<file path="src/rtl/riscv_pkg.sv">
// Shared types and constants for the instruction/data memory arbiter.
// Holds the FSM state encoding, grant encoding and byte-enable constant.
package riscv_pkg;

   typedef enum logic [1:0] {
      IDLE   = 2'd0,
      BUSY_I = 2'd1,
      BUSY_D = 2'd2,
      RESP   = 2'd3
   } arb_state_t;

   typedef enum logic {
      GNT_I = 1'b0,
      GNT_D = 1'b1
   } gnt_t;

   localparam int BE_MAX_W = 64;
   localparam logic [BE_MAX_W-1:0] BE_ALL_ONES = {BE_MAX_W{1'b1}};

   // Counter width able to hold 0..max_val, never narrower than one bit.
   function automatic int cnt_width(input int max_val);
      return (max_val < 2) ? 1 : $clog2(max_val + 1);
   endfunction

endpackage

</file>
<file path="src/rtl/bus_timer.sv">
// Loadable cycle counter with clear/enable and a terminal-count flag.
// A TIMEOUT of zero disables the terminal count entirely.
module bus_timer
   import riscv_pkg::*;
#(
   parameter int TIMEOUT = 255,
   parameter int TW      = cnt_width(TIMEOUT)
)(
   input  logic          clk,
   input  logic          rst_n,
   input  logic          clr,
   input  logic          en,
   input  logic          load,
   input  logic [TW-1:0] load_val,
   output logic          tc
);

   localparam logic [TW-1:0] TERM    = TW'(TIMEOUT);
   localparam logic          ENABLED = (TIMEOUT > 0);

   logic [TW-1:0] count_r;

   // Cycle counter: clear has priority over load, load over increment.
   always_ff @(posedge clk or negedge rst_n) begin
      if (!rst_n) begin
         count_r <= {TW{1'b0}};
      end else if (clr) begin
         count_r <= {TW{1'b0}};
      end else if (load) begin
         count_r <= load_val;
      end else if (en) begin
         count_r <= count_r + TW'(1);
      end else begin
         count_r <= count_r;
      end
   end

   assign tc = ENABLED && (count_r == TERM);

endmodule

</file>
<file path="src/rtl/memory_arbiter.sv">
// Shares one single-port memory between instruction fetch and load/store.
// Data has priority, fetch is guaranteed a grant after MAX_D_STREAK data wins.
module memory_arbiter
   import riscv_pkg::*;
#(
   parameter int AWIDTH       = 32,
   parameter int DWIDTH       = 32,
   parameter int MAX_D_STREAK = 4,
   parameter int TIMEOUT      = 255
)(
   input  logic                clk,
   input  logic                rst,
   input  logic                if_req,
   input  logic [AWIDTH-1:0]   if_addr,
   output logic [DWIDTH-1:0]   if_rdata,
   output logic                if_ack,
   input  logic                d_req,
   input  logic                d_we,
   input  logic [DWIDTH/8-1:0] d_be,
   input  logic [AWIDTH-1:0]   d_addr,
   input  logic [DWIDTH-1:0]   d_wdata,
   output logic [DWIDTH-1:0]   d_rdata,
   output logic                d_ack,
   output logic                mem_req,
   output logic                mem_we,
   output logic [DWIDTH/8-1:0] mem_be,
   output logic [AWIDTH-1:0]   mem_addr,
   output logic [DWIDTH-1:0]   mem_wdata,
   input  logic [DWIDTH-1:0]   mem_rdata,
   input  logic                mem_ready,
   output logic                stall,
   output logic                bus_err
);

   localparam int BW    = DWIDTH / 8;
   localparam int SW    = cnt_width(MAX_D_STREAK);
   localparam int TMR_W = cnt_width(TIMEOUT);
   localparam logic [SW-1:0] STREAK_MAX = SW'(MAX_D_STREAK);
   localparam logic [BW-1:0] BE_ONES    = BE_ALL_ONES[BW-1:0];

   arb_state_t        state_r, state_s;
   gnt_t              gnt_r, gnt_s;
   logic [SW-1:0]     streak_r, streak_s;
   logic              start_s, finish_s, abort_s, tc_s, tmr_en_s;
   logic [DWIDTH-1:0] resp_data_s;

   logic                if_ack_r, d_ack_r, mem_req_r, mem_we_r, bus_err_r;
   logic [DWIDTH-1:0]   if_rdata_r, d_rdata_r, mem_wdata_r;
   logic [AWIDTH-1:0]   mem_addr_r;
   logic [BW-1:0]       mem_be_r;

   // FSM state, current grant and data-streak registers.
   always_ff @(posedge clk or negedge rst) begin
      if (!rst) begin
         state_r  <= IDLE;
         gnt_r    <= GNT_I;
         streak_r <= {SW{1'b0}};
      end else begin
         state_r  <= state_s;
         gnt_r    <= gnt_s;
         streak_r <= streak_s;
      end
   end

   // Next-state, grant selection and streak update.
   always_comb begin
      state_s  = state_r;
      gnt_s    = gnt_r;
      streak_s = streak_r;
      start_s  = 1'b0;
      finish_s = 1'b0;
      abort_s  = 1'b0;
      case (state_r)
         IDLE: begin
            // Data wins unless fetch has already lost MAX_D_STREAK times in a row.
            if (d_req && (!if_req || (streak_r != STREAK_MAX))) begin
               gnt_s   = GNT_D;
               state_s = BUSY_D;
               start_s = 1'b1;
               if (if_req) begin
                  streak_s = streak_r + SW'(1);
               end else begin
                  streak_s = {SW{1'b0}};
               end
            end else if (if_req) begin
               gnt_s    = GNT_I;
               state_s  = BUSY_I;
               start_s  = 1'b1;
               streak_s = {SW{1'b0}};
            end else begin
               state_s = IDLE;
            end
         end
         BUSY_I, BUSY_D: begin
            if (mem_ready) begin
               finish_s = 1'b1;
               state_s  = RESP;
            end else if (tc_s) begin
               abort_s = 1'b1;
               state_s = RESP;
            end else begin
               state_s = state_r;
            end
         end
         RESP: begin
            state_s = IDLE;
         end
         default: begin
            state_s = IDLE;
         end
      endcase
   end

   assign tmr_en_s    = (state_r == BUSY_I) || (state_r == BUSY_D);
   assign resp_data_s = (abort_s || mem_we_r) ? {DWIDTH{1'b0}} : mem_rdata;

   bus_timer #(
      .TIMEOUT (TIMEOUT),
      .TW      (TMR_W)
   ) u_timer (
      .clk      (clk),
      .rst_n    (rst),
      .clr      (start_s),
      .en       (tmr_en_s),
      .load     (1'b0),
      .load_val ({TMR_W{1'b0}}),
      .tc       (tc_s)
   );

   // Memory payload, response data, ack pulses and sticky timeout flag.
   always_ff @(posedge clk or negedge rst) begin
      if (!rst) begin
         mem_req_r   <= 1'b0;
         mem_we_r    <= 1'b0;
         mem_be_r    <= {BW{1'b0}};
         mem_addr_r  <= {AWIDTH{1'b0}};
         mem_wdata_r <= {DWIDTH{1'b0}};
         if_rdata_r  <= {DWIDTH{1'b0}};
         d_rdata_r   <= {DWIDTH{1'b0}};
         if_ack_r    <= 1'b0;
         d_ack_r     <= 1'b0;
         bus_err_r   <= 1'b0;
      end else begin
         if_ack_r  <= 1'b0;
         d_ack_r   <= 1'b0;
         bus_err_r <= bus_err_r | abort_s;
         if (start_s) begin
            mem_req_r <= 1'b1;
            if (gnt_s == GNT_D) begin
               mem_addr_r  <= d_addr;
               mem_we_r    <= d_we;
               mem_be_r    <= d_be;
               mem_wdata_r <= d_wdata;
            end else begin
               mem_addr_r <= if_addr;
               mem_we_r   <= 1'b0;
               mem_be_r   <= BE_ONES;
            end
         end else if (finish_s || abort_s) begin
            mem_req_r <= 1'b0;
            if (gnt_r == GNT_D) begin
               d_rdata_r <= resp_data_s;
               d_ack_r   <= 1'b1;
            end else begin
               if_rdata_r <= resp_data_s;
               if_ack_r   <= 1'b1;
            end
         end else begin
            mem_req_r <= mem_req_r;
         end
      end
   end

   assign if_rdata  = if_rdata_r;
   assign if_ack    = if_ack_r;
   assign d_rdata   = d_rdata_r;
   assign d_ack     = d_ack_r;
   assign mem_req   = mem_req_r;
   assign mem_we    = mem_we_r;
   assign mem_be    = mem_be_r;
   assign mem_addr  = mem_addr_r;
   assign mem_wdata = mem_wdata_r;
   assign bus_err   = bus_err_r;
   assign stall     = (if_req & ~if_ack_r) | (d_req & ~d_ack_r);

endmodule

</file>
<file path="config.mk">
export PLATFORM = ihp-sg13g2
export DESIGN_NAME = memory_arbiter
export DESIGN_NICKNAME = d
export VERILOG_FILES = /design/src/rtl/riscv_pkg.sv /design/src/rtl/bus_timer.sv /design/src/rtl/memory_arbiter.sv
export SDC_FILE = /design/constraint.sdc
export NUM_CORES = 1
export LEC_CHECK = 0
export BUFFER_PORTS_ARGS = -buffer_cell sg13g2_buf_4
export CORE_ASPECT_RATIO = 0.8
export CORE_MARGIN = 20
export CORE_UTILIZATION = 50
export DETAILED_ROUTE_END_ITERATION = 8
export PLACE_DENSITY = 0.82
export SLEW_MARGIN = 20
export SYNTH_ARGS = -nofsm -noshare
export SYNTH_HDL_FRONTEND = slang
export SYNTH_SLANG_ARGS = --single-unit
</file>
<file path="constraint.sdc">
create_clock -name clk -period 1.9 [get_ports clk]
set_input_delay 0.095 -clock clk [delete_from_list [all_inputs] [get_ports clk]]
set_output_delay 0.095 -clock clk [all_outputs]
set_load 0.02 [all_outputs]
</file>
==> summary.md, run 1 <==
| Metric | Value |
|---|---|
| Status | finished, violations left |
| Failing checks | max-fanout violations, negative setup slack |
| DR vias/cell | 6.19 |
| Gr usage total | 0.133 |
| Clock Path Buffers | 3 |
| Mapped Cells | 568 |
| Final Non-Filler Cells | around 1,100 |
| Grt total ovfl | 0 |
| Peak supply drop | 0.0114 V |
| Syn-to-layout area delta | 64.2% |
| Library cells used by synthesis | 29 |
| WP data arrival | around 2200 ps |
| PortBufs | between 200 and 300 |
| Type of element launching the critical path | register |
| Commonest non-fill, non-tap cell in the layout | buf_4 |
| P per Cell Area | 806 nW/µm² |
| Layout fillers | roughly 600 |
| Hold crit path type | primary input to register |
| Sequential cell area | approximately 7400 µm² |
| Drt pass-1 iters | 5 |
| Worst-path clk slew | roughly 30 ps |
| Initial antenna violation count | 0 |
| Residual DRC | 0 |
| Synthesized Nets | a little over 700 |
| Post-Route WL | between 40,000 and 50,000 µm |
| Core area | 23,800 µm² |
| Clk Latency, worst-skew pair | approximately 380 ps |
| Most frequent cells in the layout | 279 x buf_4, 151 x dfrbpq_1, 130 x dlygate4sd3_1 |
| GRT busiest layer | Metal2 |
| Power Total | around 16 mW |
| Post-route ant nets | 0 |
| Routed length per placed instance | around 38 µm |
| Largest cells by area after synthesis | dfrbpq_1 60%, mux2_1 14%, inv_1 4.8% |
| First-pass GRT wire length | approximately 56,000 µm |
| Mapped cell area | 12,200 µm² |
| Fmax | 524 MHz |
| Row count | 36 |
| Slew Limit Fails | 0 |
| HPWL Detailed | between 20,000 and 25,000 µm |
| Largest net degree at the start of global routing | 17 |
| Clock skew | between 10 and 15 ps |
| Setup CP Type | register to register |
| Data required, critical path | roughly 2200 ps |
| Die height | about 180 µm |
| Final net count | approximately 1,200 |
| H-tree levels | 5 |
| Post-synth top area share | 0.604 |
| Share of layout cells above drive strength 1 | 0.353 |
| Ant diodes | 0 |
| Die width | between 200 and 250 µm |
| Final core utilization | 0.845 |
| Vias post-DR | 6,677 |
| Setup crit end kind | register |
| Placed cell count | between 800 and 900 |
| Worst-path maximum fanout | 8 |
| Hold Vio Cnt, Final | 0 |
| Slew HR | 0.821 |
| Tap cells | 0 |
| Tcrit/Tclk final | 1.00 |
| Syn Area/Cell | 21.5 µm² |
| Setup ws final | -6.74 ps |
| Synth Register Bits | between 150 and 200 |
| Yosys top cell by area | dfrbpq_1 |
| Ys Warns | 1 |
| Slew at the pin closest to its max-slew limit | roughly 450 ps |
| Metal3 usage | 0.178 |
| Max-fanout violation count | 1 |
| Final Wtd Congestion | 0.620 |
| Initial core utilization | 0.515 |
| Num ports | 276 |
| Multi-input gate area | 3740 µm² |
| Setup-failing EPs final | 1 |
| Hold slack | 23.2 ps |
| Clk root buf | buf_8 |
| CTS Sinks | between 150 and 200 |
| CTS tree | built |
| Post-synthesis sequential area ratio | 0.604 |
| CTS Buf Count | about 50 |
| GRT Metal4 Usage | 0.0142 |
| Die footprint | 38,700 µm² |
| Max-cap violations | 0 |
| Vias in the first global route | approximately 6,800 |
| Drt first-iter violations | 629 |
| GRT Metal2 Usage | 0.366 |
| TNS Setup | -6.74 ps |
| Pleak | 502 nW |
| Tmin final | approximately 1900 ps |
-- timing repair --
item                       CTS  global route
gates resized for setup      0             4
setup buffers                0             8
hold endpoints to repair   117             2
hold buffers               129             1
setup endpoints to repair    0            17
-- report_power, final --
part | internal, mW | total [mW] | switching (mW)
Combinational | 2.95 | 5.45 | 2.51
Sequential | 6.32 | 7.05 | 0.729
Clock | 2.51 | 3.69 | 1.18
-- layout make-up --
class	count	share of cell area
flip-flops and latches	151	0.368
inverters	107	0.0290
multi-input cells	272	0.186
clock inverters	9	0.00244
repair buffers	490	0.339
clock buffers	49	0.0749
-- state kept, by name, summed over array words and instances, names as in the netlist --
signal / cells
mem_we: 1
d_ack: 1
if_ack: 1
mem_wdata: 32
streak_r: 3
u_timer.count_r: 8
gnt_r: 1
mem_addr: 32
d_rdata: 32
mem_be: 4
state_r: 2
if_rdata: 32
bus_err: 1
mem_req: 1
-- layer usage --
metal   share of wire  routed length (µm)  up-vias
Metal1              -                   -     3014
Metal3           0.38               15300      394
Metal4          0.084                3410       17
Metal5         0.0020                  82        -
Metal2           0.54               21700     3252
-- metrics by stage --
stage / instance area [µm²] / setup WS (ps)
2_1_floorplan: 12200 / 695
3_3_place_gp: 16300 / 367
3_5_place_dp: 16300 / 302
4_1_cts: 20000 / 0.920
5_1_grt: 20100 / -66.9
6_report: 20100 / -6.74
-- synth_stat cells, drive strengths merged --
cell type / count
inv: 107
nand4: 2
buf: 38
or4: 1
a221oi: 32
nand3: 4
a21oi: 5
nor2: 50
o21ai: 9
mux2: 96
xnor2: 7
nor2b: 3
nor3: 35
nand2: 6
nor4: 2
or2: 2
xor2: 3
a21o: 4
a22oi: 1
nand2b: 7
nand3b: 2
dfrbpq: 151
and3: 1
-- worst paths after layout --
check / slack, ps / end / depth (start not counted) / from
min reg2reg: 320 / if_rdata[14] / 1 / if_rdata[14]
max: -7 / mem_addr[14] / 7 / state_r[0]
min in group asynchronous: 40 / streak_r[1] / 2 / rst
max in group asynchronous: 1250 / mem_wdata[12] / 4 / rst
max reg2reg: -7 / mem_addr[14] / 7 / state_r[0]
min: 20 / d_rdata[12] / 4 / mem_rdata[12]
-- worst max-delay path: stages (launching register included) --
cell           delay (ps)
dfrbpq_1              250
or2_1                 230
nor2_2                190
buf_1                 170
buf_1                 220
nor2_1                110
a221oi_1              160
dlygate4sd3_1         460
-- cell families (layout without fill, tap and decap cells) --
family / count (synthesis) / in the layout / share of synthesized area
AND/OR/NAND/NOR: 115 / 115 / 0.0970
XOR/XNOR: 10 / 10 / 0.0119
AO/OA/AOI/OAI: 51 / 51 / 0.0534
buffers and inverters: 145 / 655 / 0.0906
flip-flops: 151 / 151 / 0.604
multiplexers: 96 / 96 / 0.143
(Power assumes the default switching activity.)
==> run 2: changes to the inputs <==
Settings changed: CORE_UTILIZATION 50 to 30, PLACE_DENSITY 0.82 to unset.
==> run 2 against run 1 <==
Compared with the run above: the run ends with max-fanout violations unresolved; final cell count did not move; critical path depth grew 2; largest power group unchanged; core utilization shrank 34 points; sequential share of layout area is 0.13 points lower.
==> summary.md, run 2 (same netlist as run 1, synthesis figures left out) <==
| Metric | Value |
|---|---|
| Levels on crit path | 9 (+2) |
| Die width | 266 µm (+24%) |
| RSZ-0062 raised after global routing | no |
| GRT Metal2 Usage | 0.169 (-0.196) |
| Metal3 usage | 0.130 (-0.0483) |
| Num ports | 276 (unchanged) |
| Setup ws final | 125 ps (+132 ps) |
| GRT busiest layer | Metal2 |
| Clock Path Buffers | 3 (unchanged) |
| Tcrit/Tclk final | 0.934 (-0.0693) |
| First-pass GRT wire length | 49,000 µm (-13%) |
| Data required, critical path | 2140 ps (-20 ps) |
| Core area | 40,100 µm² (+69%) |
| Buf/Inv on CP | 5 (+2) |
| Max stage delay on crit path | 410 ps (-50 ps) |
| Crit Reg-Reg Endpoint | mem_addr[14] |
| Failing checks | max-fanout violations |
| DR vias/cell | 5.22 (-16%) |
| CTS Sinks | 151 (unchanged) |
| Die height | 221 µm (+23%) |
| TNS Setup | 0 ps (+6.74 ps) |
| Drt first-iter violations | 202 (-68%) |
| Residual DRC | 0 (unchanged) |
| Routed length per placed instance | 30.9 µm (-18%) |
| Type of element launching the critical path | register |
| Slew Limit Fails | 0 (unchanged) |
| CP Cell Sequence | nand2b_1, o21ai_1, buf_2, nor2_1, buf_2, buf_4, buf_1, a221oi_1, dlygate4sd3_1 |
| Post-route ant nets | 0 (unchanged) |
| Final net count | 1,209 (unchanged) |
| Max-cap violations | 0 (unchanged) |
| Row count | 47 (+31%) |
| Share of layout cells above drive strength 1 | 0.353 (+0.000928) |
| Slowest stage cell, crit path | dlygate4sd3_1 |
| Peak supply drop | 0.00645 V (-43%) |
| Syn-to-layout area delta | 64.8% |
| Worst setup path startpoint | streak_r[0] |
| Ant diodes | 0 (unchanged) |
| Fmax | 563 MHz (+7.4%) |
| Grt total ovfl | 0 (unchanged) |
| Largest net degree at the start of global routing | 17 (unchanged) |
| Post-placement worst setup slack | 257 ps (-44.9 ps) |
| Most used cell along the critical path | buf_2 |
| CTS Buf Count | 49 (unchanged) |
| Tap cells | 0 (unchanged) |
| WP data arrival | 2020 ps (-140 ps) |
| Setup-failing EPs final | 0 (-1) |
| P per Cell Area | 791 nW/µm² (-1.8%) |
| Setup CP Type | register to register |
| CP delay by family, top | buffers and inverters |
| HPWL Detailed | 24,300 µm (+1.0%) |
| Gr usage total | 0.0740 (-0.0593) |
| Most frequent cells in the layout | 277 x buf_4, 151 x dfrbpq_1, 136 x dlygate4sd3_1 |
| Power Total | 16.0 mW (-1.4%) |
| Setup crit end kind | register |
| PortBufs | 275 (unchanged) |
| Tmin final | 1780 ps (-132 ps) |
| CTS tree | built |
| Clk root buf | buf_8 |
| Clk Latency, worst-skew pair | 370 ps (about the same) |
| Vias in the first global route | 6,462 (-4.5%) |
| GRT Metal4 Usage | 0.000518 (-0.0137) |
| H-tree levels | 5 (unchanged) |
| Reg2Reg Depth | 9 (+2) |
| Commonest non-fill, non-tap cell in the layout | buf_4 |
| R2R Path Start | streak_r[0] |
| Die footprint | 58,700 µm² (+52%) |
| Slew HR | 0.891 (+0.0696) |
| Hold Vio Cnt, Final | 0 (unchanged) |
| Drt pass-1 iters | 4 (-1) |
| Initial core utilization | 0.305 (-0.209) |
| Clock skew | 13.4 ps (+1.23 ps) |
| Status | finished, violations left |
| Placed instance area | 16,400 µm² (about the same) |
| Post-route cell area | 20,200 µm² (+0.35%) |
| Pleak | 1460 nW (+190%) |
| Initial antenna violation count | 0 (unchanged) |
| Worst-path clk slew | 30 ps (about the same) |
| Worst-path maximum fanout | 8 (unchanged) |
| R2R setup slack | 120 ps (+130 ps) |
| Slew at the pin closest to its max-slew limit | 275 ps (-174 ps) |
| Hold crit path type | primary input to async pin |
| Post-Route WL | 33,300 µm (-18%) |
| Crit path to | mem_addr[14] |
| Max-fanout violation count | 1 (unchanged) |
| Vias post-DR | 5,627 (-16%) |
| Final Wtd Congestion | 0.604 (-2.5%) |
==> run 2: cell count changes in the layout (fill, tap and decap cells not counted) <==
cell / change
dlygate4sd3_1: +6
buf_4: -2
buf_1: -9
nor2_1: +2
buf_2: +3
nor2_2: -2
buf_8: +2
==> run 2: metrics by stage <==
stage               cells   util  hold WS [ps]
finish               1078  0.503          82.0
detailed placement    880  0.408           274
global route         1078  0.503          44.7
global placement      880  0.408           263
floorplan             568      -           192
CTS                  1070  0.501          2.81
==> run 2: worst min-delay path by stage <==
stage | end | slack [ps] | depth (start not counted)
after floorplan | bus_err | 190 | 0
after global placement | mem_be[0] | 260 | 3
after detailed placement | mem_addr[13] | 270 | 3
after CTS | d_rdata[5] | 3 | 4
after global routing | d_rdata[7] | 40 | 2
final | d_rdata[7] | 80 | 2
==> run 2: routing by layer <==
layer	wire length, µm	share of wire	vias up
Metal1	-	-	3009
Metal2	16900	0.51	2573
Metal3	16200	0.49	45
Metal4	184	0.0055	0
Metal5	0	0	-
==> run 2: power by group <==
part / switching (mW) / internal, mW / total, mW
registers: 0.637 / 6.32 / 6.95
clock network: 1.12 / 2.51 / 3.63
logic: 2.25 / 3.12 / 5.37
total: 4.00 / 11.9 / 16.0
==> run 2: area by class of cell <==
cell class	count	area (µm²)
Clock buffer	49	1500
Clock inverter	9	49.0
Fill cell	2136	19900
Inverter	107	582
Multi-Input combinational cell	272	3740
Sequential cell	151	7400
Timing Repair Buffer	490	6900
==> run 2: repair_timing <==
item	4_1_cts	5_1_grt
resized for setup	0	2
endpoints found under the setup margin	0	26
setup buffers	0	4
hold buffers	132	4
endpoints found under the hold margin	123	7
==> run 2: worst register-to-register path, stage by stage (launching register included) <==
cell and delay [ps]:
dfrbpq_1 250, nand2b_1 120, o21ai_1 70, buf_2 100, nor2_1 120, buf_2 170, buf_4 130, buf_1 170
a221oi_1 130, dlygate4sd3_1 410
==> run 3: changes to the inputs <==
Settings changed: REMOVE_ABC_BUFFERS set to 1.
==> run 3 against run 2 <==
Compared with the run above: the flow still finishes with violations (max-fanout violations); core utilization about the same; register-to-register slack improved by 80 ps; critical path type unchanged; die area unchanged; count of clock-buffer cells in the layout unchanged.
==> summary.md, run 3 (same netlist as run 1, synthesis figures left out) <==
| Metric | Value |
|---|---|
| Residual DRC | 0 (unchanged) |
| Post-placement worst setup slack | 242 ps (-14.6 ps) |
| Die height | 221 µm (unchanged) |
| Commonest non-fill, non-tap cell in the layout | buf_4 |
| CTS Sinks | 151 (unchanged) |
| Fmax | 590 MHz (+4.7%) |
| Initial core utilization | 0.305 (unchanged) |
| Type of element launching the critical path | register |
| TNS Setup | 0 ps (unchanged) |
| Data required, critical path | 2150 ps (about the same) |
| Post-route ant nets | 0 (unchanged) |
| Layout fillers | 2,178 (+2.0%) |
| Initial antenna violation count | 0 (unchanged) |
| Most frequent cells in the layout | 277 x buf_4, 151 x dfrbpq_1, 133 x dlygate4sd3_1 |
| CTS Buf Count | 49 (unchanged) |
| H-tree levels | 5 (unchanged) |
| Max-cap violations | 0 (unchanged) |
| Setup crit end kind | register |
| Max-fanout violation count | 1 (unchanged) |
| Tmin final | 1700 ps (-79.5 ps) |
| Gr usage total | 0.0762 (+0.00220) |
| Clk root buf | buf_8 |
| Row count | 47 (unchanged) |
| Vias post-DR | 5,796 (+3.0%) |
| Post-route cell area | 20,200 µm² (about the same) |
| Largest net degree at the start of global routing | 17 (unchanged) |
| First-pass GRT wire length | 49,800 µm (+1.7%) |
| Num ports | 276 (unchanged) |
| RSZ-0062 raised after global routing | no |
| Status | finished, violations left |
| WP data arrival | 1940 ps (-80 ps) |
| Post-Route WL | 34,100 µm (+2.5%) |
| Placed instance area | 16,400 µm² (+0.30%) |
| Slew Limit Fails | 0 (unchanged) |
| Hold Vio Cnt, Final | 0 (unchanged) |
| Max stage delay on crit path | 410 ps (about the same) |
| Worst-path clk slew | 30 ps (about the same) |
| Clock Path Buffers | 3 (unchanged) |
| CP delay by family, top | buffers and inverters |
| Die width | 266 µm (unchanged) |
| Setup ws final | 204 ps (+79.5 ps) |
| Tcrit/Tclk final | 0.892 (-0.0418) |
| Peak supply drop | 0.00591 V (-8.5%) |
| Vias in the first global route | 6,368 (-1.5%) |
| Core area | 40,100 µm² (unchanged) |
| Clk Latency, worst-skew pair | 370 ps (about the same) |
| CP Cell Sequence | nand2b_1, o21ai_1, buf_2, nor2b_2, buf_8, buf_1, a221oi_1, dlygate4sd3_1 |
| Final net count | 1,214 (+0.41%) |
| Final Wtd Congestion | 0.535 (-11%) |
| Buf/Inv on CP | 4 (-1) |
| Syn-to-layout area delta | 64.8% (about the same) |
| Setup CP Type | register to register |
| Drt pass-1 iters | 4 (unchanged) |
| CTS tree | built |
| Slowest stage cell, crit path | dlygate4sd3_1 |
| Drt first-iter violations | 213 (+5.4%) |
| PortBufs | 275 (unchanged) |
| Failing checks | max-fanout violations |
| P per Cell Area | 781 nW/µm² (-1.2%) |
| Slew at the pin closest to its max-slew limit | 267 ps (-7.67 ps) |
| Clock skew | 8.22 ps (-5.21 ps) |
| HPWL Detailed | 25,700 µm (+5.6%) |
| Hold slack | 13.6 ps (-68.5 ps) |
| Pleak | 1460 nW (-0.52%) |
| Tap cells | 0 (unchanged) |
| Routed length per placed instance | 31.5 µm (+2.0%) |
| Share of layout cells above drive strength 1 | 0.352 (-0.00163) |
| Setup-failing EPs final | 0 (unchanged) |
| Grt total ovfl | 0 (unchanged) |
| Ant diodes | 0 (unchanged) |
| Slew HR | 0.894 (+0.00306) |
| DR vias/cell | 5.35 (+2.5%) |
| Worst-path maximum fanout | 7 (-1) |
| Hold crit path type | primary input to register |
| Die footprint | 58,700 µm² (unchanged) |
-- run 3: changes by cell type in the layout (fill, tap and decap cells not counted) --
cell / previous run / this run
nor2_1: 50 / 48
buf_2: 17 / 16
dlygate4sd3_1: 136 / 133
buf_8: 37 / 36
nor2_2: 0 / 2
buf_1: 56 / 66
-- run 3: path summary, 6_finish.rpt --
path | end | from | slack [ps] | cells after the start
hold reg to reg | mem_addr[30] | mem_addr[30] | 310 | 2
max in group asynchronous | if_rdata[5] | rst | 1260 | 4
min in group asynchronous | if_rdata[15] | rst | 100 | 2
setup / recovery | mem_addr[6] | streak_r[0] | 200 | 8
hold / removal | if_rdata[5] | mem_rdata[5] | 10 | 4
setup reg to reg | mem_addr[6] | streak_r[0] | 200 | 8
-- run 3: cell type report --
| type | count | area (µm²) | area share |
|---|---|---|---|
| flip-flops and latches | 151 | 7400 | 0.367 |
| multi-input cells | 272 | 3740 | 0.186 |
| repair buffers | 495 | 6890 | 0.342 |
| inverters | 107 | 582 | 0.0289 |
| clock buffers | 49 | 1500 | 0.0746 |
| clock inverters | 9 | 49.0 | 0.00243 |
-- run 3: per-stage QoR --
step	utilization	power (mW)	instances
CTS	0.502	15.9	1080
floorplan	-	9.26	530
global placement	0.409	11.8	889
detailed placement	0.409	11.8	889
finish	0.503	15.8	1083
global route	0.503	16.5	1083
-- run 3: tightest hold or removal path, delay by kind of cell --
kind          cells  cell delay, ps
buf+inv           2             100
mux               1             110
simple gates      1              50
-- run 3: where the power goes --
| part | total [mW] | switching [mW] | internal [mW] |
|---|---|---|---|
| Combinational | 5.22 | 2.28 | 2.94 |
| Clock | 3.62 | 1.11 | 2.51 |
| Sequential | 6.92 | 0.604 | 6.32 |
-- run 3: metal layers --
layer | track usage | routed length, µm | vias up | share of wire
Metal5 | 0 | 0 | - | 0
Metal4 | 0.00251 | 717 | 0 | 0.021
Metal3 | 0.110 | 13500 | 85 | 0.40
Metal2 | 0.202 | 19800 | 2690 | 0.58
Metal1 | - | - | 3021 | -
-- run 3: what timing repair did --
| action | in CTS | in global routing |
|---|---|---|
| hold buffers | 133 | 0 |
| setup endpoints to repair | 0 | 15 |
| gates resized for setup | 0 | 3 |
| setup buffers | 0 | 3 |
| endpoints found under the hold margin | 125 | 0 |
